**src/rtl/s15850_sel_sweeper_if.sv**
```systemverilog
// Control/response bundle between the test-control sequencer, the select sweeper
// and the s15850 cone. The optional MISR signature appears when SEL_SWEEP_MISR_EN is defined.
interface s15850_sel_sweeper_if #(
    parameter int NMAX = 16,
    parameter int SELW = 11
);
    localparam int CW = $clog2(NMAX + 1);

    logic            start;
    logic [SELW-1:0] base;
    logic [CW-1:0]   count;
    logic            busy;
    logic [SELW-1:0] sel;
    logic            resp;
    logic [NMAX-1:0] result;
    logic            done;
    logic            wrap;
`ifdef SEL_SWEEP_MISR_EN
    logic [15:0]     sig;

    modport master (output start, base, count, resp,
                    input  busy, sel, result, done, wrap, sig);
    modport slave  (input  start, base, count, resp,
                    output busy, sel, result, done, wrap, sig);
`else
    modport master (output start, base, count, resp,
                    input  busy, sel, result, done, wrap);
    modport slave  (input  start, base, count, resp,
                    output busy, sel, result, done, wrap);
`endif
endinterface

```
**src/rtl/s15850_sel_sweeper.sv**
```systemverilog
// Sweeps a range of select codes into the s15850 cone and gathers one response bit per code.
// Define SEL_SWEEP_MISR_EN to add a 16-bit MISR signature of the collected responses.
module s15850_sel_sweeper #(
    parameter int NMAX   = 16,
    parameter int SETTLE = 2,
    parameter int SELW   = 11
) (
    input  logic                  i_clk,
    input  logic                  i_rst_n,
    s15850_sel_sweeper_if.slave   bus
);
    localparam int CW = $clog2(NMAX + 1);

    typedef enum logic [2:0] {
        S_IDLE   = 3'd0,
        S_DRIVE  = 3'd1,
        S_SETTLE = 3'd2,
        S_SAMPLE = 3'd3,
        S_DONE   = 3'd4
    } state_t;

    state_t          r_state;
    state_t          w_state_next;

    logic [SELW-1:0] r_code;
    logic [SELW-1:0] r_sel;
    logic [CW-1:0]   r_cnt;
    logic [CW-1:0]   r_idx;
    logic [3:0]      r_settle;
    logic [NMAX-1:0] r_result;
    logic            r_wrap;

    logic            w_accept;
    logic            w_sample;
    logic            w_last;
    logic [CW-1:0]   w_count;
    logic [NMAX-1:0] w_result_next;
    logic            w_busy;
    logic            w_done;

    assign w_accept = (r_state == S_IDLE) && bus.start;
    assign w_sample = (r_state == S_SAMPLE);
    assign w_last   = (r_idx == r_cnt - CW'(1));

    // A zero count still takes one sample; oversize counts saturate at the result width.
    always_comb begin
        w_count = bus.count;
        if (bus.count == '0)
            w_count = CW'(1);
        else if (bus.count > CW'(NMAX))
            w_count = CW'(NMAX);
    end

    always_ff @(posedge i_clk or negedge i_rst_n) begin
        if (!i_rst_n)
            r_state <= S_IDLE;
        else
            r_state <= w_state_next;
    end

    always_comb begin
        w_state_next = r_state;
        case (r_state)
            S_IDLE:   if (bus.start) w_state_next = S_DRIVE;
            S_DRIVE:  w_state_next = S_SETTLE;
            S_SETTLE: if (r_settle == 4'd0) w_state_next = S_SAMPLE;
            S_SAMPLE: w_state_next = w_last ? S_DONE : S_DRIVE;
            S_DONE:   w_state_next = S_IDLE;
            default:  w_state_next = S_IDLE;
        endcase
    end

    always_comb begin
        w_busy = 1'b0;
        w_done = 1'b0;
        case (r_state)
            S_DRIVE, S_SETTLE, S_SAMPLE: w_busy = 1'b1;
            S_DONE:                      w_done = 1'b1;
            default: ;
        endcase
    end

    generate
        for (genvar gi = 0; gi < NMAX; gi++) begin : g_result_bit
            assign w_result_next[gi] = (w_sample && (r_idx == CW'(gi))) ? bus.resp
                                                                        : r_result[gi];
        end
    endgenerate

    always_ff @(posedge i_clk or negedge i_rst_n) begin
        if (!i_rst_n) begin
            r_code   <= '0;
            r_sel    <= '0;
            r_cnt    <= '0;
            r_idx    <= '0;
            r_settle <= '0;
            r_result <= '0;
            r_wrap   <= 1'b0;
        end else begin
            case (r_state)
                S_IDLE: begin
                    if (w_accept) begin
                        r_code   <= bus.base;
                        r_cnt    <= w_count;
                        r_idx    <= '0;
                        r_result <= '0;
                        r_wrap   <= 1'b0;
                    end
                end
                S_DRIVE: begin
                    r_sel    <= r_code;
                    r_settle <= 4'(SETTLE - 1);
                end
                S_SETTLE: begin
                    if (r_settle != 4'd0)
                        r_settle <= r_settle - 4'd1;
                end
                S_SAMPLE: begin
                    r_result <= w_result_next;
                    r_idx    <= r_idx + CW'(1);
                    // The code only advances when another vector follows, so sel holds the last code.
                    if (!w_last) begin
                        r_code <= r_code + SELW'(1);
                        if (&r_code)
                            r_wrap <= 1'b1;
                    end
                end
                default: ;
            endcase
        end
    end

`ifdef SEL_SWEEP_MISR_EN
    localparam logic [15:0] MISR_POLY = 16'h100B;

    logic [15:0] r_sig;
    logic [15:0] w_sig_next;

    assign w_sig_next = {r_sig[14:0], 1'b0}
                      ^ ({16{r_sig[15]}} & MISR_POLY)
                      ^ {15'd0, bus.resp};

    always_ff @(posedge i_clk or negedge i_rst_n) begin
        if (!i_rst_n)
            r_sig <= '0;
        else if (w_accept)
            r_sig <= 16'hFFFF;
        else if (w_sample)
            r_sig <= w_sig_next;
    end

    assign bus.sig = r_sig;
`endif

    assign bus.busy   = w_busy;
    assign bus.done   = w_done;
    assign bus.sel    = r_sel;
    assign bus.result = r_result;
    assign bus.wrap   = r_wrap;

endmodule

```
**src/flat_wrapper.sv**
```systemverilog
// flat-port wrapper written by rule: the top's interface ports become plain ports
module s15850_sel_sweeper_flat 
#(
    parameter int NMAX   = 16,
    parameter int SETTLE = 2,
    parameter int SELW   = 11
)
  (i_clk, i_rst_n, bus_start, bus_base, bus_count, bus_resp, bus_busy, bus_sel, bus_result, bus_done, bus_wrap);
  s15850_sel_sweeper_if #(.NMAX(NMAX), .SELW(SELW)) bus_i ();
  input  logic i_clk;
  input  logic i_rst_n;
  input wire logic [$bits(bus_i.start)-1:0] bus_start;
  input wire logic [$bits(bus_i.base)-1:0] bus_base;
  input wire logic [$bits(bus_i.count)-1:0] bus_count;
  input wire logic [$bits(bus_i.resp)-1:0] bus_resp;
  output wire logic [$bits(bus_i.busy)-1:0] bus_busy;
  output wire logic [$bits(bus_i.sel)-1:0] bus_sel;
  output wire logic [$bits(bus_i.result)-1:0] bus_result;
  output wire logic [$bits(bus_i.done)-1:0] bus_done;
  output wire logic [$bits(bus_i.wrap)-1:0] bus_wrap;
  assign bus_i.start = bus_start;
  assign bus_i.base = bus_base;
  assign bus_i.count = bus_count;
  assign bus_i.resp = bus_resp;
  assign bus_busy = bus_i.busy;
  assign bus_sel = bus_i.sel;
  assign bus_result = bus_i.result;
  assign bus_done = bus_i.done;
  assign bus_wrap = bus_i.wrap;
  s15850_sel_sweeper #(.NMAX(NMAX), .SETTLE(SETTLE), .SELW(SELW)) u_core (.i_clk(i_clk), .i_rst_n(i_rst_n), .bus(bus_i));
endmodule
```
**config.mk**
```make
export PLATFORM = ihp-sg13g2
export DESIGN_NAME = s15850_sel_sweeper_flat
export DESIGN_NICKNAME = d
export VERILOG_FILES = /design/src/rtl/s15850_sel_sweeper_if.sv /design/src/rtl/s15850_sel_sweeper.sv /design/src/flat_wrapper.sv
export SDC_FILE = /design/constraint.sdc
export NUM_CORES = 1
export LEC_CHECK = 0
export ABC_AREA = 0
export BUFFER_PORTS_ARGS = -buffer_cell sg13g2_buf_1
export CORE_UTILIZATION = 35
export CTS_BUF_LIST = sg13g2_buf_16
export DETAILED_ROUTE_END_ITERATION = 16
export PLACE_DENSITY_LB_ADDON = 0.12
export SYNTH_ARGS = -nofsm -noshare
export SYNTH_HDL_FRONTEND = slang
export SYNTH_SLANG_ARGS = --single-unit
```
**constraint.sdc**
```tcl
create_clock -name i_clk -period 2.9 [get_ports i_clk]
set_input_delay 0.58 -clock i_clk [delete_from_list [all_inputs] [get_ports i_clk]]
set_output_delay 0.58 -clock i_clk [all_outputs]
set_load 0.005 [all_outputs]
```
* After elaboration in Yosys (flattened, before gate mapping) *
Cells that the tools add are included.
W data, S select, Z words.

storage, ports and cells
  register bits after elaboration = 56
  bits in latches = 0
  RAM bits = 0
  bits in read-only memories = 0
  input bits = 20
  output and inout port bits = 30
  logic and storage cells = 155
  memories = 0

operators by class
  add/sub/neg operators = 4
  multiply operators = 0
  divide/modulo/power cells = 0
  order comparisons = 1
  equality and inequality tests = 42
  shift-type cells = 0
  multiplexer cells = 37
  bitwise logic cells = 0
  reductions and logical operators = 48

operators with widths
  operator                 number
  $reduce_and A3 Y1        17
  $eq A5 B4 Y1 const B     8
  $ne A2 B2 Y1 const B     19
  $pmux W16 S2             1
  $mux W11                 2
  $pmux W11 S2             1
  $mux W1                  21
  $eq A5 B3 Y1 const B     4
  $logic_and A1 B1 Y1      17
  $mux W16                 1
  $mux W5                  3
  $pmux W3 S4              1
  $add A11 B1 Y11 const B  1
  $reduce_and A11 Y1       1
  $eq A5 B2 Y1 const B     2
  $logic_not A5 Y1         2
  $pmux W5 S2              1
  $mux W3                  3
  $pmux W4 S2              1
  $reduce_and A2 Y1        4
  $eq A3 B2 Y1 const B     2
  $ne A2 B1 Y1 const B     3
  $add A5 B1 Y5 const B    1
  $eq A5 B1 Y1 const B     1
  other kinds (14)         15

* Depth between registers and ports, before layout *
Gate-level depths: netlist of run 1.

  depth after elaboration = 4
  depth in mapped cells = 8
  gate-level depth less buffers = 6

* Least setup slack after synthesis of run 1 *
OpenSTA, ideal clock, no wires.

  kind = input to register
  start = input bus_start
  end = register u_core.r_code[7]
  setup time = 0.138 ns
  arrival = 1.277 ns
  required time = 2.762 ns
  path slack = 1.485 ns
  stages = 6
  buffers on the path = 2
  cell sequence = nor2b_1 > and2_1 > buf_4 > buf_4 > o21ai_1 > a221oi_1

on the way
  word-level cells in the longest chain between the ends = 3

RTL lines
  element                      line                       source
  start, declared              flat_wrapper.sv:12         input wire logic [$bits(bus_i.start)-1:0] bus_start;
  $logic_and A1 B1 Y1          s15850_sel_sweeper.sv:41   assign w_accept = (r_state == S_IDLE) && bus.start;
  $ne A2 B1 Y1 (no line)       --
  $reduce_and A3 Y1 (no line)  --
  end signal, assigned         s15850_sel_sweeper.sv:103  r_code <= bus.base;
  end signal, assigned         s15850_sel_sweeper.sv:123  r_code <= r_code + SELW'(1);
  end, declared                s15850_sel_sweeper.sv:25   logic [SELW-1:0] r_code;

No other way between the ends.
A chain may end at the register's enable or synchronous reset.

* Worst setup path after layout of run 1 *
  start = register u_core.r_state[0]
  end = output bus_busy

on the way
  word-level cells in the longest chain between the ends = 3
  elaborated cells between the ends (all ways) = 5
  those cells by class = 3 x eq/ne; 1 x mux; 1 x reduce/logical

RTL lines
  element                                       line                      source
  start, declared                               s15850_sel_sweeper.sv:22  state_t r_state;
  start signal, assigned                        s15850_sel_sweeper.sv:58  r_state <= w_state_next;
  $eq A3 B1 Y1 or $eq A3 B2 Y1 (tied branches)  s15850_sel_sweeper.sv:76  case (r_state)
  $reduce_or A3 Y1 *                            s15850_sel_sweeper.sv:76
  $mux W1 *                                     s15850_sel_sweeper.sv:76
  end, declared                                 flat_wrapper.sv:16        output wire logic [$bits(bus_i.busy)-1:0] bus_busy;

Every way passes the cells marked *; elsewhere a longest branch is shown, timed or not.

==> results of run 1 <==
## critical path, cell delays in order, from the launching register on
cell             delay (ns)
sg13g2_dfrbpq_1        0.23
sg13g2_nor2b_1         0.16
sg13g2_nor2b_1         0.35
sg13g2_nor2_1          0.14
sg13g2_nand2_1         0.06
sg13g2_buf_1           0.09
## cells by family after synthesis
logic type | count (synthesis) | share of synthesized area
DFF | 56 | 0.532
muxes | 31 | 0.109
and+or+nand+nor | 105 | 0.176
AOI/OAI and AO/OA | 65 | 0.129
buffers and inverters | 28 | 0.0429
xor gates and xnor gates | 4 | 0.0113
## worst paths after layout
| check | endpoint | slack (ns) | cells past startpoint |
|---|---|---|---|
| max reg2reg | u_core.bus.result[0] | 1.40 | 7 |
| max | bus_busy | 1.12 | 5 |
| max in group asynchronous | u_core.r_code[7] | 1.60 | 3 |
| min | u_core.r_settle[3] | 0.27 | 2 |
| min reg2reg | u_core.r_settle[3] | 0.27 | 2 |
| min in group asynchronous | u_core.bus.result[0] | 0.72 | 1 |
## flip-flops by register name, summed over array words and instances, names as in the netlist
register / cells
u_core.r_settle: 4
u_core.bus.sel: 11
u_core.r_code: 11
u_core.r_state: 3
u_core.r_cnt: 5
u_core.r_idx: 5
u_core.bus.result: 16
u_core.bus.wrap: 1
## metal layers
layer,up-vias,track usage
Metal1,1196,-
Metal2,1032,0.136
Metal3,17,0.0886
Metal4,0,0
Metal5,-,0
## power by group through the flow
stage	logic [mW]	clock network, mW	registers [mW]
2_1_floorplan	0.00531	0	1.03
3_3_place_gp	0.0303	0	1.03
3_5_place_dp	0.0305	0	1.03
4_1_cts	0.0305	0.684	1.02
5_1_grt	0.0333	0.710	1.02
6_report	0.0289	0.668	1.02
## layout make-up
cell class	instances	area share
Multi-Input combinational cell	205	0.369
Timing Repair Buffer	71	0.0868
Inverter	14	0.0128
Sequential cell	56	0.462
Clock buffer	9	0.0688
## cell usage in the layout, fill, tap and decap left out
cell	n
sg13g2_and3_1	2
sg13g2_buf_16	9
sg13g2_or2_1	6
sg13g2_a21oi_2	1
sg13g2_a22oi_1	1
sg13g2_a21oi_1	20
sg13g2_xnor2_1	4
sg13g2_nor2_1	27
sg13g2_and2_1	9
sg13g2_mux2_1	31
sg13g2_nand3_1	5
sg13g2_nand2b_1	7
sg13g2_nor2b_1	3
sg13g2_inv_1	14
sg13g2_nand2_1	22
sg13g2_nor3_1	11
sg13g2_nor4_1	4
sg13g2_a21o_1	6
sg13g2_or3_1	1
sg13g2_buf_1	71
sg13g2_dfrbpq_1	56
sg13g2_nand4_1	4
sg13g2_o21ai_1	28
sg13g2_nor3_2	1
sg13g2_nand3b_1	2
sg13g2_nand2_2	1
sg13g2_a221oi_1	9
## metrics by stage
step | instance area [µm²] | hold slack, ns | total power, mW
finish | 5940 | 0.271 | 1.72
global route | 5940 | 0.280 | 1.76
CTS | 5940 | 0.273 | 1.73
detailed placement | 5530 | 0.267 | 1.06
global placement | 5530 | 0.268 | 1.06
floorplan | 5160 | 0.252 | 1.03
==> parameters.txt, run 1 <==
Parameter                              Value

Finish
  Fillcell total ... 867
  Layout cell share with drive strength beyond 1 ... 0.0338
  Area of combinational cells with multiple inputs ... 2190 µm²
  Post-route non-filler standard cell count ... 355
  Number of nets in the layout ... 377
  Utilization of the core after routing ... 0.419
  Area added between synthesis and finish ... 15.1%
  Inserted Diodes ... 0
  FF/Latch Area ... 2740 µm²

Timing
  Maximum clock frequency ... 561 MHz
  Final critical path time including I/O delays and setup ... 1.78 ns
  Final Hold Fails ... 0
  Number of max-slew violations in the final report ... 0
  RSZ-0062 raised after global routing ... false
  Post-route setup TNS ... 0 ns
  Transition at the pin with the smallest max-transition slack ... 0.366 ns
  Pins over their fanout limit ... 0
  Post-Route Skew ... 0.00276 ns
  Period utilisation layout ... 0.615
  Relative slew margins ... 0.854
  Final worst slack ... 1.12 ns
  # setup viols final ... 0

Clock tree
  Cts hold-fix bufs ... 0
  # H-tree levels ... 3
  Clk pin slew, worst setup/hold paths ... 0.02 ns
  CTS-repair resized insts ... 0
  # Post-CTS Setup Buffers ... 0
  Clock Tree Root ... sg13g2_buf_16
  Clk buf depth ... 2
  Number of buffers inserted during clock tree synthesis ... 9
  Worst-skew pair later-pin latency ... 0.16 ns
  Clock tree from TritonCTS ... done
  # clock sinks ... 56

Synth
  Synth Register Bits ... 56
  Mean post-synth cell area ... 17.8 µm²
  Synthesized Nets ... 309
  Post-synth top area share ... 0.532
  Netlist Area Pre-Place ... 5160 µm²
  Library cell with the highest instance count after synthesis ... sg13g2_dfrbpq_1
  Distinct cells, synth ... 29
  Library cell occupying the most area in the post-synthesis netlist ... sg13g2_dfrbpq_1
  Post-Synthesis Cells ... 289
  Portion of the post-synthesis area used by sequential elements ... 0.532
  Predominant post-synthesis flop cell ... sg13g2_dfrbpq_1
  Leading post-synthesis cells by instance count ... sg13g2_dfrbpq_1 (56), sg13g2_mux2_1 (31), sg13g2_o21ai_1 (28)
  Number of warnings issued by yosys ... 1
  Cell types with the largest area share after synthesis ... sg13g2_dfrbpq_1 (53%), sg13g2_mux2_1 (11%), sg13g2_o21ai_1 (4.9%)

Worst setup path
  Critical path launch point type ... register
  R2R Path Start ... u_core.r_state[0]
  Data required time at the worst endpoint ... 2.32 ns
  Critical Path End Type ... output port
  Max FO, Critical Path ... 8
  Setup crit start ... u_core.r_state[0]
  CP Data Arrival Time ... 1.20 ns
  Category of the most critical setup path ... register to output port

Floorplanning
  Number of top-level design ports ... 50
  Tap cells ... 0
  Placeable Area ... 14200 µm²
  Die W ... 156 µm
  Initial cell density of the core ... 0.364
  Area enclosed by the die boundary ... 24500 µm²
  Vertical extent of the die ... 156 µm
  Cell Rows ... 31

Global routing
  Number of antenna violations at the first check in global routing ... 0
  Overflow after GRT ... 0
  Number of global-route vias before repair ... 2377
  Largest net degree at the start of global routing ... 9
  GRT Resource Usage Total ... 0.0548
  First-pass GRT wire length ... 15200 µm

Placed design
  Count of placed standard cells including taps ... 346
  Half-perimeter wire length after placement ... 7270 µm
  Last weighted congestion value of the routability-driven placer ... 0.472
  Post-placement setup slack ... 1.12 ns
  Number of port buffers ... 49

Power and ir drop
  Power per cell area ... 289 nW/µm²
  Worst IR drop on VDD ... 0.00307 V
  Leak pwr ... 545 nW
  Comb power frac ... 0.017
  Switching part of the total power ... 0.137
  Internal Power ... 1.48 mW
  Part of the total power dissipated in sequential elements ... 0.594
  P_sw ... 236 µW
  Part of the power in the clock network ... 0.389

Routing
  Drt initial violations ... 102
  Via density ... 6.32
  DRC Markers ... 0
  DR WL Metal3 ... 4350 µm
  Iteration count of the initial detailed-routing pass ... 5
  Top layer used by detailed routing ... Metal4
  Remaining number of nets flagged by the antenna check after routing ... 0
  Aggregate routed wire length ... 9440 µm
  Metal4 Routed Length ... 68 µm
  Metal2 routed wirelength after detailed routing ... 5020 µm
  Total via count after detailed routing ... 2245
  Routed len/inst ... 26.6 µm

Run
  Maxcap violations ... 0

Status
  Outcome ... finished, final reports clean

Min path
  Start point of the worst hold path ... u_core.r_settle[3]
  Class of the worst hold path ... register to register
Power figures use the tool's default switching activity.
==> run 2, diff against run 1 <==
Clock period 2.9 ns to 1.7 ns, I/O delays scaled along.
==> parameters.txt, run 2 (synthesis results as in run 1) <==
Parameter                              Value

Status
  Outcome ... finished, final reports clean

Finish
  Post-route non-filler standard cell count ... 362 (+2.0%)
  Area added between synthesis and finish ... 16.2%
  Max FFs per register ... 16 (unchanged)
  Inserted Diodes ... 0 (unchanged)
  Most frequent cells in the layout ... sg13g2_buf_1 (74), sg13g2_dfrbpq_1 (56), sg13g2_mux2_1 (31)
  Number of nets in the layout ... 384 (+1.9%)
  Layout cell share with drive strength beyond 1 ... 0.0442 (+0.0104)
  Summed area of non-filler cells in the final layout ... 5990 µm² (+0.98%)
  Most common cell after layout, fill and taps aside ... sg13g2_buf_1

Routing
  Total via count after detailed routing ... 2223 (-0.98%)
  Remaining number of nets flagged by the antenna check after routing ... 0 (unchanged)
  Via density ... 6.14 (-2.9%)
  Drt initial violations ... 118 (+16%)
  Iteration count of the initial detailed-routing pass ... 4 (-1)
  Routed len/inst ... 25.9 µm (-2.7%)
  DRC Markers ... 0 (unchanged)
  Aggregate routed wire length ... 9370 µm (-0.75%)

Clock tree
  CTS-repair resized insts ... 0 (unchanged)
  Clock tree from TritonCTS ... done
  Cts hold-fix bufs ... 0 (unchanged)
  # clock sinks ... 56 (unchanged)
  Clk pin slew, worst setup/hold paths ... 0.02 ns (about the same)
  Clock Tree Root ... sg13g2_buf_16
  # Post-CTS Setup Buffers ... 0 (unchanged)
  # H-tree levels ... 3 (unchanged)
  Clk buf depth ... 2 (unchanged)
  Number of buffers inserted during clock tree synthesis ... 9 (unchanged)
  Worst-skew pair later-pin latency ... 0.16 ns (about the same)

Floorplanning
  Placeable Area ... 14200 µm² (unchanged)
  Area enclosed by the die boundary ... 24500 µm² (unchanged)
  Tap cells ... 0 (unchanged)
  Cell Rows ... 31 (unchanged)
  Initial cell density of the core ... 0.364 (unchanged)
  Die W ... 156 µm (unchanged)
  Number of top-level design ports ... 50 (unchanged)
  Vertical extent of the die ... 156 µm (unchanged)

Worst setup path
  Critical path launch point type ... register
  Setup crit start ... u_core.r_state[0]
  Cell count of the worst reg-to-reg path ... 7 (unchanged)
  R2R Path Start ... u_core.r_state[0]
  Max FO, Critical Path ... 8 (unchanged)
  Critical Path End Type ... register
  CP Data Arrival Time ... 1.41 ns (+0.21 ns)
  Category of the most critical setup path ... register to register
  Data required time at the worst endpoint ... 1.73 ns (-0.59 ns)

Power and ir drop
  Worst IR drop on VDD ... 0.00483 V (+57%)
  Switching part of the total power ... 0.138 (+0.000994)
  Part of the total power dissipated in sequential elements ... 0.593 (about the same)
  Comb power frac ... 0.017 (about the same)
  P_sw ... 405 µW (+72%)
  Part of the power in the clock network ... 0.390 (about the same)
  Post-layout total power ... 2.93 mW (+71%)
  Power per cell area ... 489 nW/µm² (+69%)
  Internal Power ... 2.52 mW (+71%)
  Leak pwr ... 536 nW (-1.5%)

Run
  Maxcap violations ... 0 (unchanged)

Timing
  Transition at the pin with the smallest max-transition slack ... 0.276 ns (-0.0905 ns)
  Maximum clock frequency ... 727 MHz
  Final Hold Fails ... 0 (unchanged)
  Final critical path time including I/O delays and setup ... 1.38 ns
  # setup viols final ... 0 (unchanged)
  RSZ-0062 raised after global routing ... false
  Period utilisation layout ... 0.809
  Post-route setup TNS ... 0 ns (unchanged)
  Final hold slack ... 0.274 ns (+0.00310 ns)
  Relative slew margins ... 0.890 (+0.0361)
  Pins over their fanout limit ... 0 (unchanged)
  Number of max-slew violations in the final report ... 0 (unchanged)
  Post-Route Skew ... 0.00232 ns (-0.000444 ns)

Placed design
  Last weighted congestion value of the routability-driven placer ... 0.475 (+0.57%)
  Count of placed standard cells including taps ... 353 (+2.0%)
  Half-perimeter wire length after placement ... 7240 µm (-0.43%)
  Cell Area, Placed ... 5590 µm² (+1.1%)
  Number of port buffers ... 49 (unchanged)

Min path
  Class of the worst hold path ... register to register
  Start point of the worst hold path ... u_core.r_settle[3]
  Worst hold path depth ... 2 (unchanged)

Global routing
  Largest net degree at the start of global routing ... 9 (unchanged)
  Overflow after GRT ... 0 (unchanged)
  GRT Resource Usage Total ... 0.0545 (-0.000369)
  First-pass GRT wire length ... 14900 µm (-2.1%)
  Number of antenna violations at the first check in global routing ... 0 (unchanged)
  Number of global-route vias before repair ... 2365 (-0.50%)
run 2: cell count changes in the layout (fill, tap and decap cells not counted):
| cell | before | now |
|---|---|---|
| sg13g2_buf_2 | 0 | 4 |
| sg13g2_buf_1 | 71 | 74 |
run 2: layout make-up:
type | count | area, µm²
Inverter | 14 | 76.2
Fill cell | 897 | 8180
Clock buffer | 9 | 408
Multi-Input combinational cell | 205 | 2190
Timing Repair Buffer | 78 | 573
Sequential cell | 56 | 2740
run 2: path summary, 6_finish.rpt:
check | slack [ns] | end
max | 0.32 | u_core.r_code[6]
min | 0.27 | u_core.r_settle[3]
max reg2reg | 0.32 | u_core.r_code[6]
min reg2reg | 0.27 | u_core.r_settle[3]
max in group asynchronous | 0.80 | u_core.r_cnt[1]
min in group asynchronous | 0.53 | u_core.bus.wrap
run 2: through the flow:
| step | util | setup WS, ns |
|---|---|---|
| final | 0.423 | 0.325 |
| after CTS | 0.423 | 0.307 |
| after global routing | 0.423 | 0.152 |
| after detailed placement | 0.394 | 0.271 |
| after floorplan | - | 0.525 |
| after global placement | 0.394 | 0.277 |
run 2: power groups by stage:
stage          clock network [mW]  logic [mW]  registers (mW)
2_1_floorplan                   0     0.00903            1.75
3_3_place_gp                    0      0.0532            1.75
3_5_place_dp                    0      0.0529            1.75
4_1_cts                      1.17      0.0532            1.74
5_1_grt                      1.21      0.0582            1.74
6_report                     1.14      0.0511            1.74
run 2: critical path, cell delays in order (launching register included):
cell and delay, ns:
sg13g2_dfrbpq_1 0.23, sg13g2_nor2b_1 0.16, sg13g2_and2_1 0.23, sg13g2_buf_1 0.21
sg13g2_buf_1 0.17, sg13g2_and3_1 0.15, sg13g2_a221oi_1 0.04, sg13g2_o21ai_1 0.06
run 2: layer usage:
metal	track usage	routed length [µm]	vias up
Metal1	-	-	1206
Metal3	0.0904	4350	18
Metal4	0	62	3
Metal5	0	7	-
Metal2	0.132	4950	996
==> run 3, diff against run 2 <==
Settings changed: ABC_AREA 0 to 1.
Clock period 1.7 ns to 1.39 ns, I/O delays scaled along.
==> parameters.txt, run 3 <==
Parameter                              Value

Power and ir drop
  Part of the total power dissipated in sequential elements ... 0.501 (-0.092)
  Internal Power ... 4.92 mW (+95%)
  Part of the power in the clock network ... 0.205 (-0.185)
  Switching part of the total power ... 0.268 (+0.130)
  Comb power frac ... 0.294 (+0.277)
  Leak pwr ... 531 nW (-1.1%)
  Worst IR drop on VDD ... 0.0126 V (+160%)
  Power per cell area ... 1120 nW/µm² (+130%)
  P_sw ... 1.80 mW (+350%)

Placed design
  Last weighted congestion value of the routability-driven placer ... 0.475 (about the same)
  Post-placement setup slack ... 0.0808 ns (-0.190 ns)
  Number of port buffers ... 49 (unchanged)
  Half-perimeter wire length after placement ... 7100 µm (-2.0%)
  Cell Area, Placed ... 5580 µm² (about the same)

Synth
  Synthesized Nets ... 334 (+8.1%)
  Cell types with the largest area share after synthesis ... sg13g2_dfrbpq_1 (54%), sg13g2_o21ai_1 (9.1%), sg13g2_nand2_1 (7.9%)
  Library cell occupying the most area in the post-synthesis netlist ... sg13g2_dfrbpq_1
  Predominant post-synthesis flop cell ... sg13g2_dfrbpq_1
  Leading post-synthesis cells by instance count ... sg13g2_dfrbpq_1 (56), sg13g2_nand2_1 (55), sg13g2_o21ai_1 (51)
  Distinct cells, synth ... 23 (-21%)
  Post-synth top area share ... 0.541 (+0.00932)
  Portion of the post-synthesis area used by sequential elements ... 0.541 (+0.00932)
  Post-Synthesis Cells ... 314 (+8.7%)
  Number of warnings issued by yosys ... 1 (unchanged)
  Netlist Area Pre-Place ... 5070 µm² (-1.7%)
  Synth Register Bits ... 56 (unchanged)
  Library cell with the highest instance count after synthesis ... sg13g2_dfrbpq_1
  Mean post-synth cell area ... 16.1 µm² (-9.5%)

Run
  Maxcap violations ... 0 (unchanged)

Finish
  Layout cell share with drive strength beyond 1 ... 0.0888 (+0.0446)
  Most common cell after layout, fill and taps aside ... sg13g2_buf_1
  Max FFs per register ... 16 (unchanged)
  Utilization of the core after routing ... 0.428 (+0.00493)
  Fillcell total ... 883 (-1.6%)
  Most frequent cells in the layout ... sg13g2_buf_1 (72), sg13g2_dfrbpq_1 (56), sg13g2_nand2_1 (55)
  Number of nets in the layout ... 416 (+8.3%)
  Inserted Diodes ... 0 (unchanged)
  Area added between synthesis and finish ... 18.7%
  Summed area of non-filler cells in the final layout ... 6020 µm² (+0.36%)

Clock tree
  Clock tree from TritonCTS ... done
  # H-tree levels ... 3 (unchanged)
  Clk buf depth ... 2 (unchanged)
  Worst-skew pair later-pin latency ... 0.16 ns (about the same)
  Clock Tree Root ... sg13g2_buf_16
  # clock sinks ... 56 (unchanged)
  Clk pin slew, worst setup/hold paths ... 0.02 ns (about the same)
  Number of buffers inserted during clock tree synthesis ... 9 (unchanged)

Timing
  RSZ-0062 raised after global routing ... false
  Maximum clock frequency ... 794 MHz (+9.2%)
  Relative slew margins ... 0.858 (-0.0315)
  Period utilisation layout ... 0.906 (+0.0970)
  Post-route setup TNS ... 0 ns (unchanged)
  Final critical path time including I/O delays and setup ... 1.26 ns (-0.116 ns)
  # setup viols final ... 0 (unchanged)
  Transition at the pin with the smallest max-transition slack ... 0.355 ns (+0.0789 ns)
  Pins over their fanout limit ... 0 (unchanged)
  Post-Route Skew ... 0.00211 ns (-0.000211 ns)
  Final worst slack ... 0.131 ns (-0.194 ns)
  Final Hold Fails ... 0 (unchanged)
  Number of max-slew violations in the final report ... 0 (unchanged)

Worst setup path
  CP Data Arrival Time ... 1.30 ns (-0.11 ns)
  Max FO, Critical Path ... 8 (unchanged)
  Slack of the worst reg-to-reg path ... 0.13 ns (-0.19 ns)
  Longest individual stage delay on the worst path ... 0.20 ns (-0.03 ns)
  Critical Path End Type ... register
  Cell count of the worst reg-to-reg path ... 10 (+3)
  Critical path launch point type ... register
  FF-to-FF End ... u_core.r_code[9]
  Cell Chain, Critical Path ... nor2_2, nand3_1, xnor2_1, nor2b_2, nand3_1, nand2_2, nand2_2, buf_4, a21oi_1, nor2_1
  R2R Path Start ... u_core.r_cnt[1]
  Data required time at the worst endpoint ... 1.44 ns (-0.29 ns)
  Cell with the biggest individual delay on the critical path ... sg13g2_dfrbpq_1
  Category of the most critical setup path ... register to register

Routing
  Total via count after detailed routing ... 2184 (-1.8%)
  Remaining number of nets flagged by the antenna check after routing ... 0 (unchanged)
  Aggregate routed wire length ... 8740 µm (-6.7%)
  DRC Markers ... 0 (unchanged)
  Via density ... 5.54 (-9.7%)
  Drt initial violations ... 116 (-1.7%)
  Iteration count of the initial detailed-routing pass ... 4 (unchanged)
  Routed len/inst ... 22.2 µm (-14%)

Global routing
  Number of global-route vias before repair ... 2351 (-0.59%)
  Largest net degree at the start of global routing ... 9 (unchanged)
  GRT Resource Usage Total ... 0.0519 (-0.00260)
  Overflow after GRT ... 0 (unchanged)
  Number of antenna violations at the first check in global routing ... 0 (unchanged)
  First-pass GRT wire length ... 14300 µm (-4.1%)

Min path
  Start point of the worst hold path ... u_core.r_settle[3]
  Class of the worst hold path ... register to register
  Capture endpoint of the worst hold path ... u_core.r_settle[3]
  Worst hold path depth ... 2 (unchanged)

Status
  Outcome ... finished, final reports clean

Floorplanning
  Number of top-level design ports ... 50 (unchanged)
  Vertical extent of the die ... 155 µm (-0.67%)
  Initial cell density of the core ... 0.361 (-0.00341)
  Tap cells ... 0 (unchanged)
  Placeable Area ... 14100 µm² (-0.79%)
  Area enclosed by the die boundary ... 24100 µm² (-1.3%)
  Cell Rows ... 31 (unchanged)
  Die W ... 155 µm (-0.67%)
==> run 3: changes by cell type after synthesis, sizes merged, moves of 9 or more <==
cell | before | now
nand2 | 23 | 61
inv | 14 | 40
o21ai | 28 | 51
nand3 | 5 | 20
mux2 | 31 | 18
a221oi | 9 | 0
==> run 3: power groups by stage <==
stage / clock network [mW] / logic, mW / registers (mW)
floorplan: 0 / 1.41 / 3.35
global placement: 0 / 1.96 / 3.39
detailed placement: 0 / 1.97 / 3.40
CTS: 1.41 / 1.98 / 3.38
global route: 1.46 / 2.27 / 3.43
finish: 1.38 / 1.97 / 3.37
==> run 3: through the flow <==
step           cells  power [mW]  hold slack, ns
6_report         394        6.72           0.269
5_1_grt          394        7.16           0.281
4_1_cts          391        6.77           0.274
3_5_place_dp     382        5.36           0.267
3_3_place_gp     382        5.35           0.267
2_1_floorplan    314        4.76           0.249
==> run 3: how the worst max path moves through the flow <==
| stage | start | endpoint | slack, ns | depth (start not counted) |
|---|---|---|---|---|
| after floorplan | u_core.r_cnt[1] | u_core.bus.wrap | 0.29 | 11 |
| after global placement | u_core.r_cnt[1] | u_core.r_code[9] | 0.12 | 11 |
| after detailed placement | u_core.r_cnt[1] | u_core.r_code[9] | 0.08 | 11 |
| after CTS | u_core.r_cnt[1] | u_core.r_code[9] | 0.07 | 11 |
| after global routing | u_core.r_code[0] | u_core.r_code[10] | 0.01 | 9 |
| final | u_core.r_cnt[1] | u_core.r_code[9] | 0.13 | 10 |
==> run 3: timing repair <==
action | 4_1_cts | 5_1_grt
hold buffers | 0 | 0
gates resized for setup | 0 | 1
setup buffers | 0 | 3
endpoints found under the hold margin | 0 | 0
endpoints found under the setup margin | 0 | 3
==> run 3: logic make-up after synthesis <==
group | after synthesis | share of synthesized area
and+or+nand+nor | 117 | 0.193
AOI/OAI and AO/OA | 67 | 0.120
DFF | 56 | 0.541
buffers and inverters | 50 | 0.0648
muxes | 18 | 0.0644
xor gates and xnor gates | 6 | 0.0172
==> run 3: area by class of cell <==
class | count | area, µm² | area share
Inverter | 40 | 223 | 0.0371
Sequential cell | 56 | 2740 | 0.456
Multi-Input combinational cell | 208 | 2000 | 0.332
Clock buffer | 9 | 408 | 0.0679
Timing Repair Buffer | 81 | 644 | 0.107
==> run 3: worst max-delay path, delay by kind of cell, from the launching register on <==
family	cells	cell delay, ns
AO/OA/AOI/OAI	1	0.09
flip-flops	1	0.20
AND/OR/NAND/NOR	7	0.59
XOR/XNOR	1	0.14
buffers and inverters	1	0.12
==> run 3: routing by layer <==
metal	vias up	track usage	wire length, µm
Metal1	1234	-	-
Metal2	938	0.120	4410
Metal3	12	0.0903	4270
Metal4	0	0	53
Metal5	-	0	0
